==> config.mk <==
export PLATFORM = asap7
export DESIGN_NAME = pixel_sink_flat
export DESIGN_NICKNAME = d
export VERILOG_FILES = /design/src/rtl/pixel_sink_if.sv /design/src/rtl/pixel_sink.sv /design/src/flat_wrapper.sv
export SDC_FILE = /design/constraint.sdc
export NUM_CORES = 1
export LEC_CHECK = 0
export BUFFER_PORTS_ARGS = -buffer_cell BUFx2_ASAP7_75t_R
export CORE_MARGIN = 1
export CORE_UTILIZATION = 45
export CORNER = TC
export DETAILED_ROUTE_END_ITERATION = 6
export GPL_ROUTABILITY_DRIVEN = 0
export PLACE_DENSITY = 0.69
export SLEW_MARGIN = 0
export SYNTH_ARGS = -nofsm -noshare
export SYNTH_HDL_FRONTEND = slang
export SYNTH_SLANG_ARGS = --single-unit
==> constraint.sdc <==
# times in ps, capacitances in fF
create_clock -name clk -period 930 [get_ports clk]
set_input_delay 139.5 -clock clk [delete_from_list [all_inputs] [get_ports clk]]
set_output_delay 139.5 -clock clk [all_outputs]
set_load 5 [all_outputs]
==> src/rtl/pixel_sink_if.sv <==
`default_nettype none
// ============================================================================
// Module   : pixel_sink_if
// Purpose  : Bundles the plot bus (x, y, colour, strobe), the framebuffer
//            req/ack write port and the status/error signals of pixel_sink.
//            master = producer / memory side, slave = pixel_sink.
// Ports    : vga_x[8:0], vga_y[7:0], vga_colour[2:0], vga_plot, fifo_afull,
//            fb_addr[ADDR_W-1:0], fb_data[2:0], fb_wr, fb_ack, err_clr,
//            oob_err, ovf_err, plot_count[23:0], idle
//            PIXEL_SINK_CLEAR_EN adds clr_start, clr_colour[2:0], clr_done.
// Revision : 1.0 - initial release
// ============================================================================
interface pixel_sink_if #(
    parameter int unsigned ADDR_W = 17
);
    logic [8:0]        vga_x;
    logic [7:0]        vga_y;
    logic [2:0]        vga_colour;
    logic              vga_plot;
    logic              fifo_afull;
    logic [ADDR_W-1:0] fb_addr;
    logic [2:0]        fb_data;
    logic              fb_wr;
    logic              fb_ack;
    logic              err_clr;
    logic              oob_err;
    logic              ovf_err;
    logic [23:0]       plot_count;
    logic              idle;
`ifdef PIXEL_SINK_CLEAR_EN
    logic              clr_start;
    logic [2:0]        clr_colour;
    logic              clr_done;
`endif

    modport master (
        output vga_x, vga_y, vga_colour, vga_plot, fb_ack, err_clr,
`ifdef PIXEL_SINK_CLEAR_EN
        output clr_start, clr_colour,
        input  clr_done,
`endif
        input  fifo_afull, fb_addr, fb_data, fb_wr, oob_err, ovf_err,
        input  plot_count, idle
    );

    modport slave (
        input  vga_x, vga_y, vga_colour, vga_plot, fb_ack, err_clr,
`ifdef PIXEL_SINK_CLEAR_EN
        input  clr_start, clr_colour,
        output clr_done,
`endif
        output fifo_afull, fb_addr, fb_data, fb_wr, oob_err, ovf_err,
        output plot_count, idle
    );
endinterface
`default_nettype wire

==> src/rtl/pixel_sink.sv <==
`default_nettype none
// ============================================================================
// Module   : pixel_sink
// Purpose  : Receives plot commands, drops off-screen or overflowing pixels
//            (sticky error flags), queues the rest in a FIFO and writes each
//            one to the framebuffer at y*H_RES + x through a req/ack port.
// Ports    : clk, rst (async, active high), bus (pixel_sink_if.slave)
// Option   : define PIXEL_SINK_CLEAR_EN to add a full-screen clear engine
//            (clr_start / clr_colour / clr_done and a CLEAR state).
// Revision : 1.0 - initial release
// ============================================================================
module pixel_sink #(
    parameter int unsigned H_RES      = 320,
    parameter int unsigned V_RES      = 240,
    parameter int unsigned FIFO_DEPTH = 16,
    parameter int unsigned ADDR_W     = 17
) (
    input  wire logic   clk,
    input  wire logic   rst,
    pixel_sink_if.slave bus
);

    localparam int unsigned PTR_W  = $clog2(FIFO_DEPTH);
    localparam int unsigned ENTRY_W = 9 + 8 + 3;
    localparam logic [PTR_W:0] FULL_CNT  = (PTR_W+1)'(FIFO_DEPTH);
    localparam logic [PTR_W:0] AFULL_CNT = (PTR_W+1)'(FIFO_DEPTH - 2);

    typedef enum logic [1:0] {
        ST_IDLE  = 2'd0,
        ST_WRITE = 2'd1
`ifdef PIXEL_SINK_CLEAR_EN
       ,ST_CLEAR = 2'd2
`endif
    } state_t;

    state_t            state_q, state_d;
    logic [PTR_W-1:0]  wr_ptr_q, wr_ptr_d;
    logic [PTR_W-1:0]  rd_ptr_q, rd_ptr_d;
    logic [PTR_W:0]    count_q, count_d;
    logic [ADDR_W-1:0] fb_addr_q, fb_addr_d;
    logic [2:0]        fb_data_q, fb_data_d;
    logic              fb_wr_q, fb_wr_d;
    logic              oob_q, oob_d;
    logic              ovf_q, ovf_d;
    logic [23:0]       plot_count_q, plot_count_d;

    logic [ENTRY_W-1:0] fifo_mem [FIFO_DEPTH];
    logic [ENTRY_W-1:0] head;
    logic [8:0]         head_x;
    logic [7:0]         head_y;
    logic [2:0]         head_c;
    logic [ADDR_W-1:0]  head_addr;

    logic fifo_empty, fifo_full, in_range, push, pop;

    assign fifo_empty = (count_q == '0);
    assign fifo_full  = (count_q == FULL_CNT);
    assign in_range   = (32'(bus.vga_x) < H_RES) && (32'(bus.vga_y) < V_RES);

    assign head   = fifo_mem[rd_ptr_q];
    assign head_x = head[19:11];
    assign head_y = head[10:3];
    assign head_c = head[2:0];

    // Linear address of the FIFO head; 320 = 256 + 64 avoids a multiplier.
    generate
        if (H_RES == 320) begin : g_addr_shift
            assign head_addr = (ADDR_W'(head_y) << 8) + (ADDR_W'(head_y) << 6)
                             + ADDR_W'(head_x);
        end else begin : g_addr_mul
            assign head_addr = ADDR_W'(ADDR_W'(head_y) * ADDR_W'(H_RES))
                             + ADDR_W'(head_x);
        end
    endgenerate

`ifdef PIXEL_SINK_CLEAR_EN
    localparam logic [ADDR_W-1:0] CLR_LAST = ADDR_W'(H_RES * V_RES - 1);
    logic clr_done_q, clr_done_d;
`endif

    // ------------------------------------------------------------------
    // Write FSM: pops the FIFO and drives the req/ack port.
    // ------------------------------------------------------------------
    always_comb begin
        state_d      = state_q;
        fb_addr_d    = fb_addr_q;
        fb_data_d    = fb_data_q;
        fb_wr_d      = fb_wr_q;
        plot_count_d = plot_count_q;
        pop          = 1'b0;
`ifdef PIXEL_SINK_CLEAR_EN
        clr_done_d   = 1'b0;
`endif
        case (state_q)
            ST_IDLE: begin
                if (!fifo_empty) begin
                    pop       = 1'b1;
                    fb_addr_d = head_addr;
                    fb_data_d = head_c;
                    fb_wr_d   = 1'b1;
                    state_d   = ST_WRITE;
                end
`ifdef PIXEL_SINK_CLEAR_EN
                else if (bus.clr_start) begin
                    fb_addr_d = '0;
                    fb_data_d = bus.clr_colour;
                    fb_wr_d   = 1'b1;
                    state_d   = ST_CLEAR;
                end
`endif
            end
            ST_WRITE: begin
                if (bus.fb_ack) begin
                    plot_count_d = plot_count_q + 24'd1;
                    if (!fifo_empty) begin
                        // Back-to-back: reload on the ack edge, no bubble.
                        pop       = 1'b1;
                        fb_addr_d = head_addr;
                        fb_data_d = head_c;
                    end else begin
                        fb_wr_d = 1'b0;
                        state_d = ST_IDLE;
                    end
                end
            end
`ifdef PIXEL_SINK_CLEAR_EN
            ST_CLEAR: begin
                // The address register doubles as the clear counter.
                if (bus.fb_ack) begin
                    if (fb_addr_q == CLR_LAST) begin
                        fb_wr_d    = 1'b0;
                        clr_done_d = 1'b1;
                        state_d    = ST_IDLE;
                    end else begin
                        fb_addr_d = fb_addr_q + ADDR_W'(1);
                    end
                end
            end
`endif
            default: begin
                fb_wr_d = 1'b0;
                state_d = ST_IDLE;
            end
        endcase
    end

    // ------------------------------------------------------------------
    // Input stage: range check, overflow check, FIFO pointer update.
    // A pop in the same cycle frees a slot, so a full FIFO still accepts.
    // ------------------------------------------------------------------
    always_comb begin
        push     = bus.vga_plot && in_range && (!fifo_full || pop);
        wr_ptr_d = push ? wr_ptr_q + PTR_W'(1) : wr_ptr_q;
        rd_ptr_d = pop  ? rd_ptr_q + PTR_W'(1) : rd_ptr_q;
        count_d  = count_q;
        case ({push, pop})
            2'b10:   count_d = count_q + (PTR_W+1)'(1);
            2'b01:   count_d = count_q - (PTR_W+1)'(1);
            default: count_d = count_q;
        endcase
        // A new error wins over a simultaneous clear.
        oob_d = (oob_q & ~bus.err_clr) | (bus.vga_plot & ~in_range);
        ovf_d = (ovf_q & ~bus.err_clr)
              | (bus.vga_plot & in_range & fifo_full & ~pop);
    end

    always_ff @(posedge clk or posedge rst) begin
        if (rst) begin
            state_q      <= ST_IDLE;
            wr_ptr_q     <= '0;
            rd_ptr_q     <= '0;
            count_q      <= '0;
            fb_addr_q    <= '0;
            fb_data_q    <= '0;
            fb_wr_q      <= 1'b0;
            oob_q        <= 1'b0;
            ovf_q        <= 1'b0;
            plot_count_q <= '0;
`ifdef PIXEL_SINK_CLEAR_EN
            clr_done_q   <= 1'b0;
`endif
        end else begin
            state_q      <= state_d;
            wr_ptr_q     <= wr_ptr_d;
            rd_ptr_q     <= rd_ptr_d;
            count_q      <= count_d;
            fb_addr_q    <= fb_addr_d;
            fb_data_q    <= fb_data_d;
            fb_wr_q      <= fb_wr_d;
            oob_q        <= oob_d;
            ovf_q        <= ovf_d;
            plot_count_q <= plot_count_d;
`ifdef PIXEL_SINK_CLEAR_EN
            clr_done_q   <= clr_done_d;
`endif
        end
    end

    // FIFO storage needs no reset; validity is tracked by the pointers.
    always_ff @(posedge clk) begin
        if (push) begin
            fifo_mem[wr_ptr_q] <= {bus.vga_x, bus.vga_y, bus.vga_colour};
        end
    end

    assign bus.fb_addr    = fb_addr_q;
    assign bus.fb_data    = fb_data_q;
    assign bus.fb_wr      = fb_wr_q;
    assign bus.oob_err    = oob_q;
    assign bus.ovf_err    = ovf_q;
    assign bus.plot_count = plot_count_q;
    assign bus.fifo_afull = (count_q >= AFULL_CNT);
    assign bus.idle       = fifo_empty && (state_q == ST_IDLE);
`ifdef PIXEL_SINK_CLEAR_EN
    assign bus.clr_done   = clr_done_q;
`endif

endmodule
`default_nettype wire

==> src/flat_wrapper.sv <==
// flat-port wrapper written by rule: the top's interface ports become plain ports
module pixel_sink_flat 
#(
    parameter int unsigned H_RES      = 320,
    parameter int unsigned V_RES      = 240,
    parameter int unsigned FIFO_DEPTH = 16,
    parameter int unsigned ADDR_W     = 17
)
  (clk, rst, bus_vga_x, bus_vga_y, bus_vga_colour, bus_vga_plot, bus_fb_ack, bus_err_clr, bus_fifo_afull, bus_fb_addr, bus_fb_data, bus_fb_wr, bus_oob_err, bus_ovf_err, bus_plot_count, bus_idle);
  pixel_sink_if #(.ADDR_W(ADDR_W)) bus_i ();
  input  wire logic clk;
  input  wire logic rst;
  input wire logic [$bits(bus_i.vga_x)-1:0] bus_vga_x;
  input wire logic [$bits(bus_i.vga_y)-1:0] bus_vga_y;
  input wire logic [$bits(bus_i.vga_colour)-1:0] bus_vga_colour;
  input wire logic [$bits(bus_i.vga_plot)-1:0] bus_vga_plot;
  input wire logic [$bits(bus_i.fb_ack)-1:0] bus_fb_ack;
  input wire logic [$bits(bus_i.err_clr)-1:0] bus_err_clr;
  output wire logic [$bits(bus_i.fifo_afull)-1:0] bus_fifo_afull;
  output wire logic [$bits(bus_i.fb_addr)-1:0] bus_fb_addr;
  output wire logic [$bits(bus_i.fb_data)-1:0] bus_fb_data;
  output wire logic [$bits(bus_i.fb_wr)-1:0] bus_fb_wr;
  output wire logic [$bits(bus_i.oob_err)-1:0] bus_oob_err;
  output wire logic [$bits(bus_i.ovf_err)-1:0] bus_ovf_err;
  output wire logic [$bits(bus_i.plot_count)-1:0] bus_plot_count;
  output wire logic [$bits(bus_i.idle)-1:0] bus_idle;
  assign bus_i.vga_x = bus_vga_x;
  assign bus_i.vga_y = bus_vga_y;
  assign bus_i.vga_colour = bus_vga_colour;
  assign bus_i.vga_plot = bus_vga_plot;
  assign bus_i.fb_ack = bus_fb_ack;
  assign bus_i.err_clr = bus_err_clr;
  assign bus_fifo_afull = bus_i.fifo_afull;
  assign bus_fb_addr = bus_i.fb_addr;
  assign bus_fb_data = bus_i.fb_data;
  assign bus_fb_wr = bus_i.fb_wr;
  assign bus_oob_err = bus_i.oob_err;
  assign bus_ovf_err = bus_i.ovf_err;
  assign bus_plot_count = bus_i.plot_count;
  assign bus_idle = bus_i.idle;
  pixel_sink #(.H_RES(H_RES), .V_RES(V_RES), .FIFO_DEPTH(FIFO_DEPTH), .ADDR_W(ADDR_W)) u_core (.clk(clk), .rst(rst), .bus(bus_i));
endmodule
# == Word level (Yosys, flattened, before mapping) ==
# Memories as Yosys holds them, arrays and structs flattened.
# Index checks and enable logic that the tools add are counted.
# word_totals
elab_cells,72
ram_bits,320
ff_bits,62
n_memories,1
# classes
n_addsub,7
n_eq_ne,7
n_lt_le_gt_ge,3
n_reduce_logical,13
n_mux,20
bitwise_logic,11
# memory_table
memory,words,width,rd,rd_ports_with_merged_regs,wr,line_no,source
u_core.fifo_mem,16,20,1,0,1,pixel_sink.sv:47,logic [ENTRY_W-1:0] fifo_mem [FIFO_DEPTH];
# op_table
op,count
$mux 17,2
$pmux 17 s2,1
$add 24x1->24 const B,1
$add 16x14->17,1
$add 17x9->17,1
$pmux 5 s2,1
$lt 9x9->1 const B,1
$add 4x1->4 const B,2
$lt 8x8->1 const B,1
$mux 1,7
$and 1x1->1,6
$mux 2,3
$mux 3,2
$pmux 3 s2,1
$add 5x1->5 const B,1
$eq 5x5->1 const B,1
$ge 5x4->1 const B,1
$logic_not 5->1,1
$sub 5x1->5 const B,1
$eq 2x1->1 const B,2
$logic_and 1x1->1,4
$ne 2x2->1 const B,2
$pmux 1 s2,2
$pmux 2 s2,1
other kinds (10),15

# == Depth between registers and ports, before layout ==
# Gate-level depths: netlist (run 1).
# logic_depth
ltp_word,8
ltp_mapped,22
mapped_depth_nobuf,16

# == Worst setup path before layout (run 1) ==
# No wires, ideal clock.
# synth_timing
path_type,register -> register
startpoint,reg u_core.rd_ptr_q[0]
endpoint,reg u_core.fb_addr_q[14] (netlist: u_core.bus.fb_addr[14])
required_ps,921.2
synth_period_minus_slack_ps,746.6
slack_ps,183.4
path_buffers,7
arrival_ps,737.8
stages_incl_launch_ff,23
cell_sequence,DFFASRHQNx1 -> BUFx2 -> BUFx2 -> BUFx2 -> BUFx2 -> BUFx2 -> BUFx2 -> BUFx2 -> OA211x2 -> OR3x1 -> AND3x1 -> AO21x1 -> FAx1 -> INVx1 -> FAx1 -> INVx1 -> FAx1 -> INVx1 -> AO221x1 -> OA211x2 -> OA211x2 -> OR4x1 -> OA31x2
# synth_via
elab_chain_len,6
# synth_rtl
element,line_no,source
from (decl),pixel_sink.sv:38,"logic [PTR_W-1:0] rd_ptr_q, rd_ptr_d;"
from (signal assigned),pixel_sink.sv:185,rd_ptr_q <= rd_ptr_d;
$mem_v2 16x20 (*),--,
$add 16x14->17,pixel_sink.sv:68,assign head_addr = (ADDR_W'(head_y) << 8) + (ADDR_W'(head_y) << 6)
$add 17x9->17 (*),pixel_sink.sv:69,+ ADDR_W'(head_x);
$mux 17 (*),"pixel_sink.sv:96, pixel_sink.sv:115",
$mux 17,pixel_sink.sv:113,if (bus.fb_ack) begin
$pmux 17 s2 (*),pixel_sink.sv:94,case (state_q)
to (signal assigned),pixel_sink.sv:187,fb_addr_q <= fb_addr_d;
to (decl),pixel_sink.sv:40,"logic [ADDR_W-1:0] fb_addr_q, fb_addr_d;"
# Mark *: on every way between the ends. The rest lies on a longest branch, timed or not. The select of a mux whose other input is x is not followed.
# A chain may end at the register's enable or synchronous reset.

# == Worst setup path in the final report (run 1) ==
# Same ends and word-level chain as after synthesis.

==> metrics.md, run 1 <==
| Metric | Value |
|---|---|
| Outcome | `complete, but fails checks` |
| Failing checks | `slew limit` |
| Ys flop type | `DFFHQNx1` |
| ANT cells | `0` |
| CP Capture Type | `register` |
| Cell Rows | `89` |
| Iteration-0 DRC count of the detailed router | `424` |
| Fill cells | `2846` |
| Crit path arrival time | `986 ps` |
| Pleak | `209 nW` |
| Relative slew slack | `-0.777` |
| Buffers on Ports | `73` |
| # resized after CTS | `0` |
| Clock Tree Root | `BUFx8` |
| Post-CTS Hold Buffers | `0` |
| Ys async rst share | `0.158` |
| Routed via count | `17300` |
| Final setup fails | `0` |
| IO Pins | `74` |
| Worst Tran Pin Value | `569 ps` |
| CP peak stage delay | `100 ps` |
| Die X-Extent | `26.3 µm` |
| GRT Util Overall | `0.0915` |
| CTS Buf Count | `21` |
| Drt pass-1 iters | `4` |
| CTS tree | `built` |
| Syn-to-layout area delta | `4.76%` |
| Largest cells by area after synthesis | `DFFHQNx1 (35%), AO21x1 (13%), NOR2x1 (10%)` |
| Fin cells | `2263` |
| Initial Util | `0.455` |
| Antenna-violating nets left | `0` |
| Footprint of the multi-input gates | `131 µm²` |
| Final Hold Viols | `0` |
| Flop-to-flop setup slack | `30 ps` |
| Synth top cells by count | `AO21x1 (399), DFFHQNx1 (320), NOR2x1 (307)` |
| Reg area | `116 µm²` |
| Cells after Synth | `2049` |
| Tmin final | `900 ps` |
| Setup Fix Bufs, Post-CTS | `0` |
| Die height | `26.3 µm` |
| Share of cells above drive strength 1 | `0.235` |
| Leading area contributor after synthesis | `DFFHQNx1` |
| CTS sink cnt | `380` |
| Clock transition at path regs | `19 ps` |
| Vias in the first global route | `15300` |
| Area of the mapped netlist | `265 µm²` |
| Max-Cap Viols | `0` |
| Syn Area/Cell | `0.129 µm²` |
| Max IR drop VDD | `4.50 mV` |
| Worst Path Max Fanout | `197` |
| H-tree depth | `1` |
| Full die area | `689 µm²` |
| Total Power | `0.00298 W` |
| Power per cell area | `10800 mW/mm²` |
| WP buf/inv | `4` |
| Worst path slowest cell | `AND2x2` |
| Crit share post-route | `0.968` |
| Deepest clock path buffer count | `3` |
| Clk_skew | `10.6 ps` |
| Sequential-to-total area share from yosys stat | `0.438` |
| GRT overflow | `0` |
| WP data required | `1015 ps` |
| Setup ws final | `29.6 ps` |
| WS Path Type | `reg2reg` |
| CP delay by family, top | `simple AND/OR/NAND/NOR gates` |
| DR WL/cell | `2.38 µm` |
| Worst hold path class | `reg2reg` |
| M2 Routed Length | `2.28 mm` |
| Detailed-route vias per instance | `7.65` |
| Ys Warns | `1` |
| Core area | `581 µm²` |
| Nets | `2101` |
| Synth Register Bits | `380` |
| Count leader, synth | `AO21x1` |
| Final Max Slew Viols | `149` |
| Post-Route WL | `5.38 mm` |
| Largest net degree at the start of global routing | `198` |
| CP cell instances | `BUFx10, AND2x2, AO21x1, AO22x1, OR3x1, NAND2x1, FAx1, INVx1, FAx1, INVx1, FAx1, INVx1, AO221x1, OA211x2, OA211x2, OR4x1, OA31x2` |
| Yosys cell types | `34` |
| M4 WL | `473 µm` |
| Yosys top cell area share | `0.352` |
| Clock Latency Late Sink | `95 ps` |
| Max Clock Freq | `1.11 GHz` |
| Cells after DPL | `2226` |
| Setup_tns | `0 ps` |
| Hpwl dp | `3.22 mm` |
| # DRC | `0` |
| Pre-CTS WS | `226 ps` |
| RSZ-0062 raised after global routing | `no` |
| First-pass GRT wire length | `8.30 mm` |
| Critical Path Start Type | `register` |
| M3 wire len | `2.55 mm` |
[metal layers]
metal,share of wire,track usage
M7,0,0
M6,0,0
M5,0.015,0.0125
M4,0.088,0.0156
M3,0.47,0.183
M2,0.42,0.233
[registers in the layout (all words and copies together), names as in the netlist]
register	count
u_core.bus.fb_addr	17
u_core.bus.fb_data	3
u_core.bus.fb_wr	1
u_core.bus.oob_err	1
u_core.bus.ovf_err	1
u_core.bus.plot_count	24
u_core.count_q	5
u_core.fifo_mem	320
u_core.rd_ptr_q	4
u_core.wr_ptr_q	4
[report_power, final]
| part | switching [W] | leakage [nW] | internal, W |
|---|---|---|---|
| Clock | 0.000169 | 13.1 | 0.000186 |
| Combinational | 0.000709 | 111 | 0.000829 |
| Sequential | 0.000175 | 84.0 | 0.000913 |
[per-stage QoR]
step | cell area, µm² | hold slack, ps | util
6_report | 277 | 54.2 | 0.477
5_1_grt | 277 | 49.6 | 0.477
4_1_cts | 277 | 50.4 | 0.477
3_5_place_dp | 269 | 54.0 | 0.462
3_3_place_gp | 269 | 53.3 | 0.462
2_1_floorplan | 267 | 51.5 | -
[cell type report]
class | instances | share of cell area
Timing Repair Buffer | 97 | 0.0274
Sequential cell | 380 | 0.418
Multi-Input combinational cell | 1368 | 0.472
Clock buffer | 32 | 0.0295
Inverter | 143 | 0.0228
Tie cell | 60 | 0.00946
Clock inverter | 5 | 0.00163
Tap cell | 178 | 0.0187
[cells by family after synthesis]
family	count (synthesis)	share of synthesized area
flops	380	0.438
buf+inv	300	0.0669
other cells	1	0.000165
xor+xnor	41	0.0248
compound gates	641	0.237
fa+ha+maj	5	0.00386
simple gates	681	0.229
[placed cells by master (no fill, tap or decap), types with 3 or more instances in the layout]
cell	n
AO21x1	399
DFFHQNx1	320
NOR2x1	307
NAND2x1	141
INVx1	140
AND2x2	107
OA21x2	89
OA211x2	87
BUFx2	74
DFFASRHQNx1	60
TIEHIx1	60
OR3x1	55
XNOR2x2	40
OAI21x1	26
AND3x1	25
BUFx3	22
OR2x2	21
BUFx16f	18
AO22x1	14
AOI21x1	8
OR4x1	8
NOR3x1	8
AO32x1	5
OR5x1	5
FAx1	5
BUFx10	5
BUFx4f	4
AND4x1	3
INVx2	3
INVx3	3
BUFx8	3
[worst register-to-register path: cells and delay by family (launching register included)]
kind / cells / stage delay (ps)
compound gates: 6 / 197
buf+inv: 4 / 117
simple gates: 4 / 380
fa+ha+maj: 3 / 124
flops: 1 / 73
[worst paths after layout]
kind                       depth (start not counted)                       end                    start
max                                               17    u_core.bus.fb_addr[14]       u_core.rd_ptr_q[0]
min                                                1   u_core.fifo_mem[13][18]  u_core.fifo_mem[13][18]
max reg2reg                                       17    u_core.bus.fb_addr[14]       u_core.rd_ptr_q[0]
min reg2reg                                        1   u_core.fifo_mem[13][18]  u_core.fifo_mem[13][18]
max in group asynchronous                          3  u_core.bus.plot_count[3]                      rst
min in group asynchronous                          3        u_core.rd_ptr_q[0]                      rst
Note: power is estimated with default switching activity, not from simulation.
==> run 2: changes to the inputs <==
Settings changed: BUFFER_PORTS_ARGS -buffer_cell BUFx2_ASAP7_75t_R to default, DONT_BUFFER_PORTS from default to 1, PLACE_DENSITY 0.69 to 0.68.
==> metrics.md, run 2 (synthesis gave the netlist of run 1 again) <==
| Metric | Value |
|---|---|
| Outcome | `complete, no violations` |
| CTS tree | `built` |
| Fin cells | `2192 (-3.1%)` |
| ANT cells | `0 (unchanged)` |
| Cell Rows | `89 (unchanged)` |
| CP Capture Type | `register` |
| Share of cells above drive strength 1 | `0.208 (-0.0270)` |
| Fill cells | `2804 (-1.5%)` |
| Vias in the first global route | `15300 (-0.26%)` |
| Detailed-route vias per instance | `7.71 (+0.85%)` |
| Hpwl dp | `3.21 mm (-0.16%)` |
| Final setup fails | `0 (unchanged)` |
| Setup Fix Bufs, Post-CTS | `0 (unchanged)` |
| Max Clock Freq | `1.36 GHz (+22%)` |
| Die height | `26.3 µm (unchanged)` |
| Hold path startpoint | `bus_err_clr` |
| Most frequent cells in the layout | `AO21x1 (399), DFFHQNx1 (320), NOR2x1 (307)` |
| Worst Tran Pin Value | `256 ps (-313 ps)` |
| Max IR drop VDD | `4.01 mV (-11%)` |
| Post-CTS Hold Buffers | `0 (unchanged)` |
| Drt pass-1 iters | `4 (unchanged)` |
| CTS sink cnt | `380 (unchanged)` |
| Tmin final | `737 ps (-163 ps)` |
| GRT Util Overall | `0.0914 (about the same)` |
| Deepest clock path buffer count | `3 (unchanged)` |
| Most flop-heavy register | `u_core.fifo_mem` |
| Initial Util | `0.455 (unchanged)` |
| Reg-to-Reg End | `u_core.bus.fb_addr[14]` |
| Post-Route WL | `5.37 mm (-0.32%)` |
| Hold depth | `1 (unchanged)` |
| Relative slew slack | `0.201 (+0.978)` |
| Iteration-0 DRC count of the detailed router | `390 (-8.0%)` |
| Full die area | `689 µm² (unchanged)` |
| Final Max Slew Viols | `0 (-100%)` |
| Worst Path Max Fanout | `106 (-46%)` |
| CTS Buf Count | `21 (unchanged)` |
| Clock transition at path regs | `17 ps (about the same)` |
| Core area | `581 µm² (unchanged)` |
| GRT overflow | `0 (unchanged)` |
| Commonest non-fill, non-tap cell in the layout | `AO21x1` |
| WP data required | `1010 ps (-5 ps)` |
| Syn-to-layout area delta | `2.79%` |
| Clk_skew | `9.13 ps (-1.46 ps)` |
| Worst reg2reg path startpoint | `u_core.rd_ptr_q[1]` |
| WS Path Type | `reg2reg` |
| Nets | `2030 (-3.4%)` |
| # resized after CTS | `0 (unchanged)` |
| Crit share post-route | `0.793 (-0.176)` |
| Max FFs per register | `320 (unchanged)` |
| Cells after DPL | `2155 (-3.2%)` |
| H-tree depth | `1 (unchanged)` |
| Final Hold Viols | `0 (unchanged)` |
| Routed via count | `16900 (-2.3%)` |
| Die X-Extent | `26.3 µm (unchanged)` |
| Clock Latency Late Sink | `91 ps (-5 ps)` |
| Buffers on Ports | `0 (-100%)` |
| Worst reg-to-reg path cell count | `16 (-1)` |
| Clock Tree Root | `BUFx8` |
| Max-Cap Viols | `0 (unchanged)` |
| Antenna-violating nets left | `0 (unchanged)` |
| Crit path arrival time | `817 ps (-168 ps)` |
| Worst hold path class | `in2reg` |
| Pleak | `203 nW (-2.5%)` |
| IO Pins | `74 (unchanged)` |
| Worst Hold Endpoint | `u_core.bus.ovf_err` |
| DR WL/cell | `2.45 µm (+2.9%)` |
| Power per cell area | `10800 mW/mm² (+0.39%)` |
| First-pass GRT wire length | `8.25 mm (-0.69%)` |
| Flop-to-flop setup slack | `193 ps (+163 ps)` |
| Setup_tns | `0 ps (unchanged)` |
| Largest net degree at the start of global routing | `123 (-38%)` |
| Critical Path Start Type | `register` |
| # DRC | `0 (unchanged)` |
| RSZ-0062 raised after global routing | `no` |
-- run 2: through the flow --
step	util	worst slack (ps)	cell area (µm²)	total power (W)	hold slack (ps)
floorplan	-	183	267	0.00248	51.5
global placement	0.453	217	264	0.00258	53.3
detailed placement	0.453	216	264	0.00260	53.2
CTS	0.468	213	272	0.00294	34.9
global route	0.468	177	272	0.00304	34.3
finish	0.468	193	272	0.00294	40.2
-- run 2: worst max-delay path by stage --
stage                                        end  slack [ps]  depth (start not counted)               start
after floorplan           u_core.bus.fb_addr[14]         183                         22  u_core.rd_ptr_q[0]
after global placement    u_core.bus.fb_addr[14]         217                         17  u_core.rd_ptr_q[0]
after detailed placement  u_core.bus.fb_addr[14]         216                         17  u_core.rd_ptr_q[0]
after CTS                 u_core.bus.fb_addr[14]         213                         17  u_core.rd_ptr_q[0]
after global routing      u_core.bus.fb_addr[14]         177                         16  u_core.rd_ptr_q[1]
final                     u_core.bus.fb_addr[14]         193                         16  u_core.rd_ptr_q[1]
-- run 2: metal layers --
layer / wire (µm) / up-vias / GRT usage
M3: 2520 / 782 / 0.183
M1: - / 6589 / -
M6: 0 / 0 / 0
M4: 504 / 67 / 0.0203
M5: 74 / 0 / 0.0116
M7: 0 / - / 0
M2: 2260 / 9472 / 0.229
-- run 2: power by group --
group	switching [W]	total, W	internal [W]
sequential	0.000181	0.00109	0.000912
combinational	0.000692	0.00149	0.000802
clock	0.000169	0.000350	0.000180
-- run 2: cell type report --
type | count | area (µm²) | share of cell area
Clock buffer | 28 | 7.74 | 0.0285
Sequential cell | 380 | 116 | 0.427
Inverter | 143 | 6.31 | 0.0232
Multi-Input combinational cell | 1368 | 131 | 0.481
Tap cell | 178 | 5.19 | 0.0191
Timing Repair Buffer | 26 | 2.51 | 0.00922
Clock inverter | 9 | 0.758 | 0.00279
Tie cell | 60 | 2.62 | 0.00964
-- run 2: critical path, cell delays in order, from the launching register on --
cell	delay, ps
DFFASRHQNx1	67
BUFx6f	55
NOR2x1	66
AO22x1	48
OR3x1	35
NAND2x1	31
FAx1	54
INVx1	20
FAx1	35
INVx1	29
FAx1	36
INVx1	21
AO221x1	31
OA211x2	46
OA211x2	36
OR4x1	39
OA31x2	25
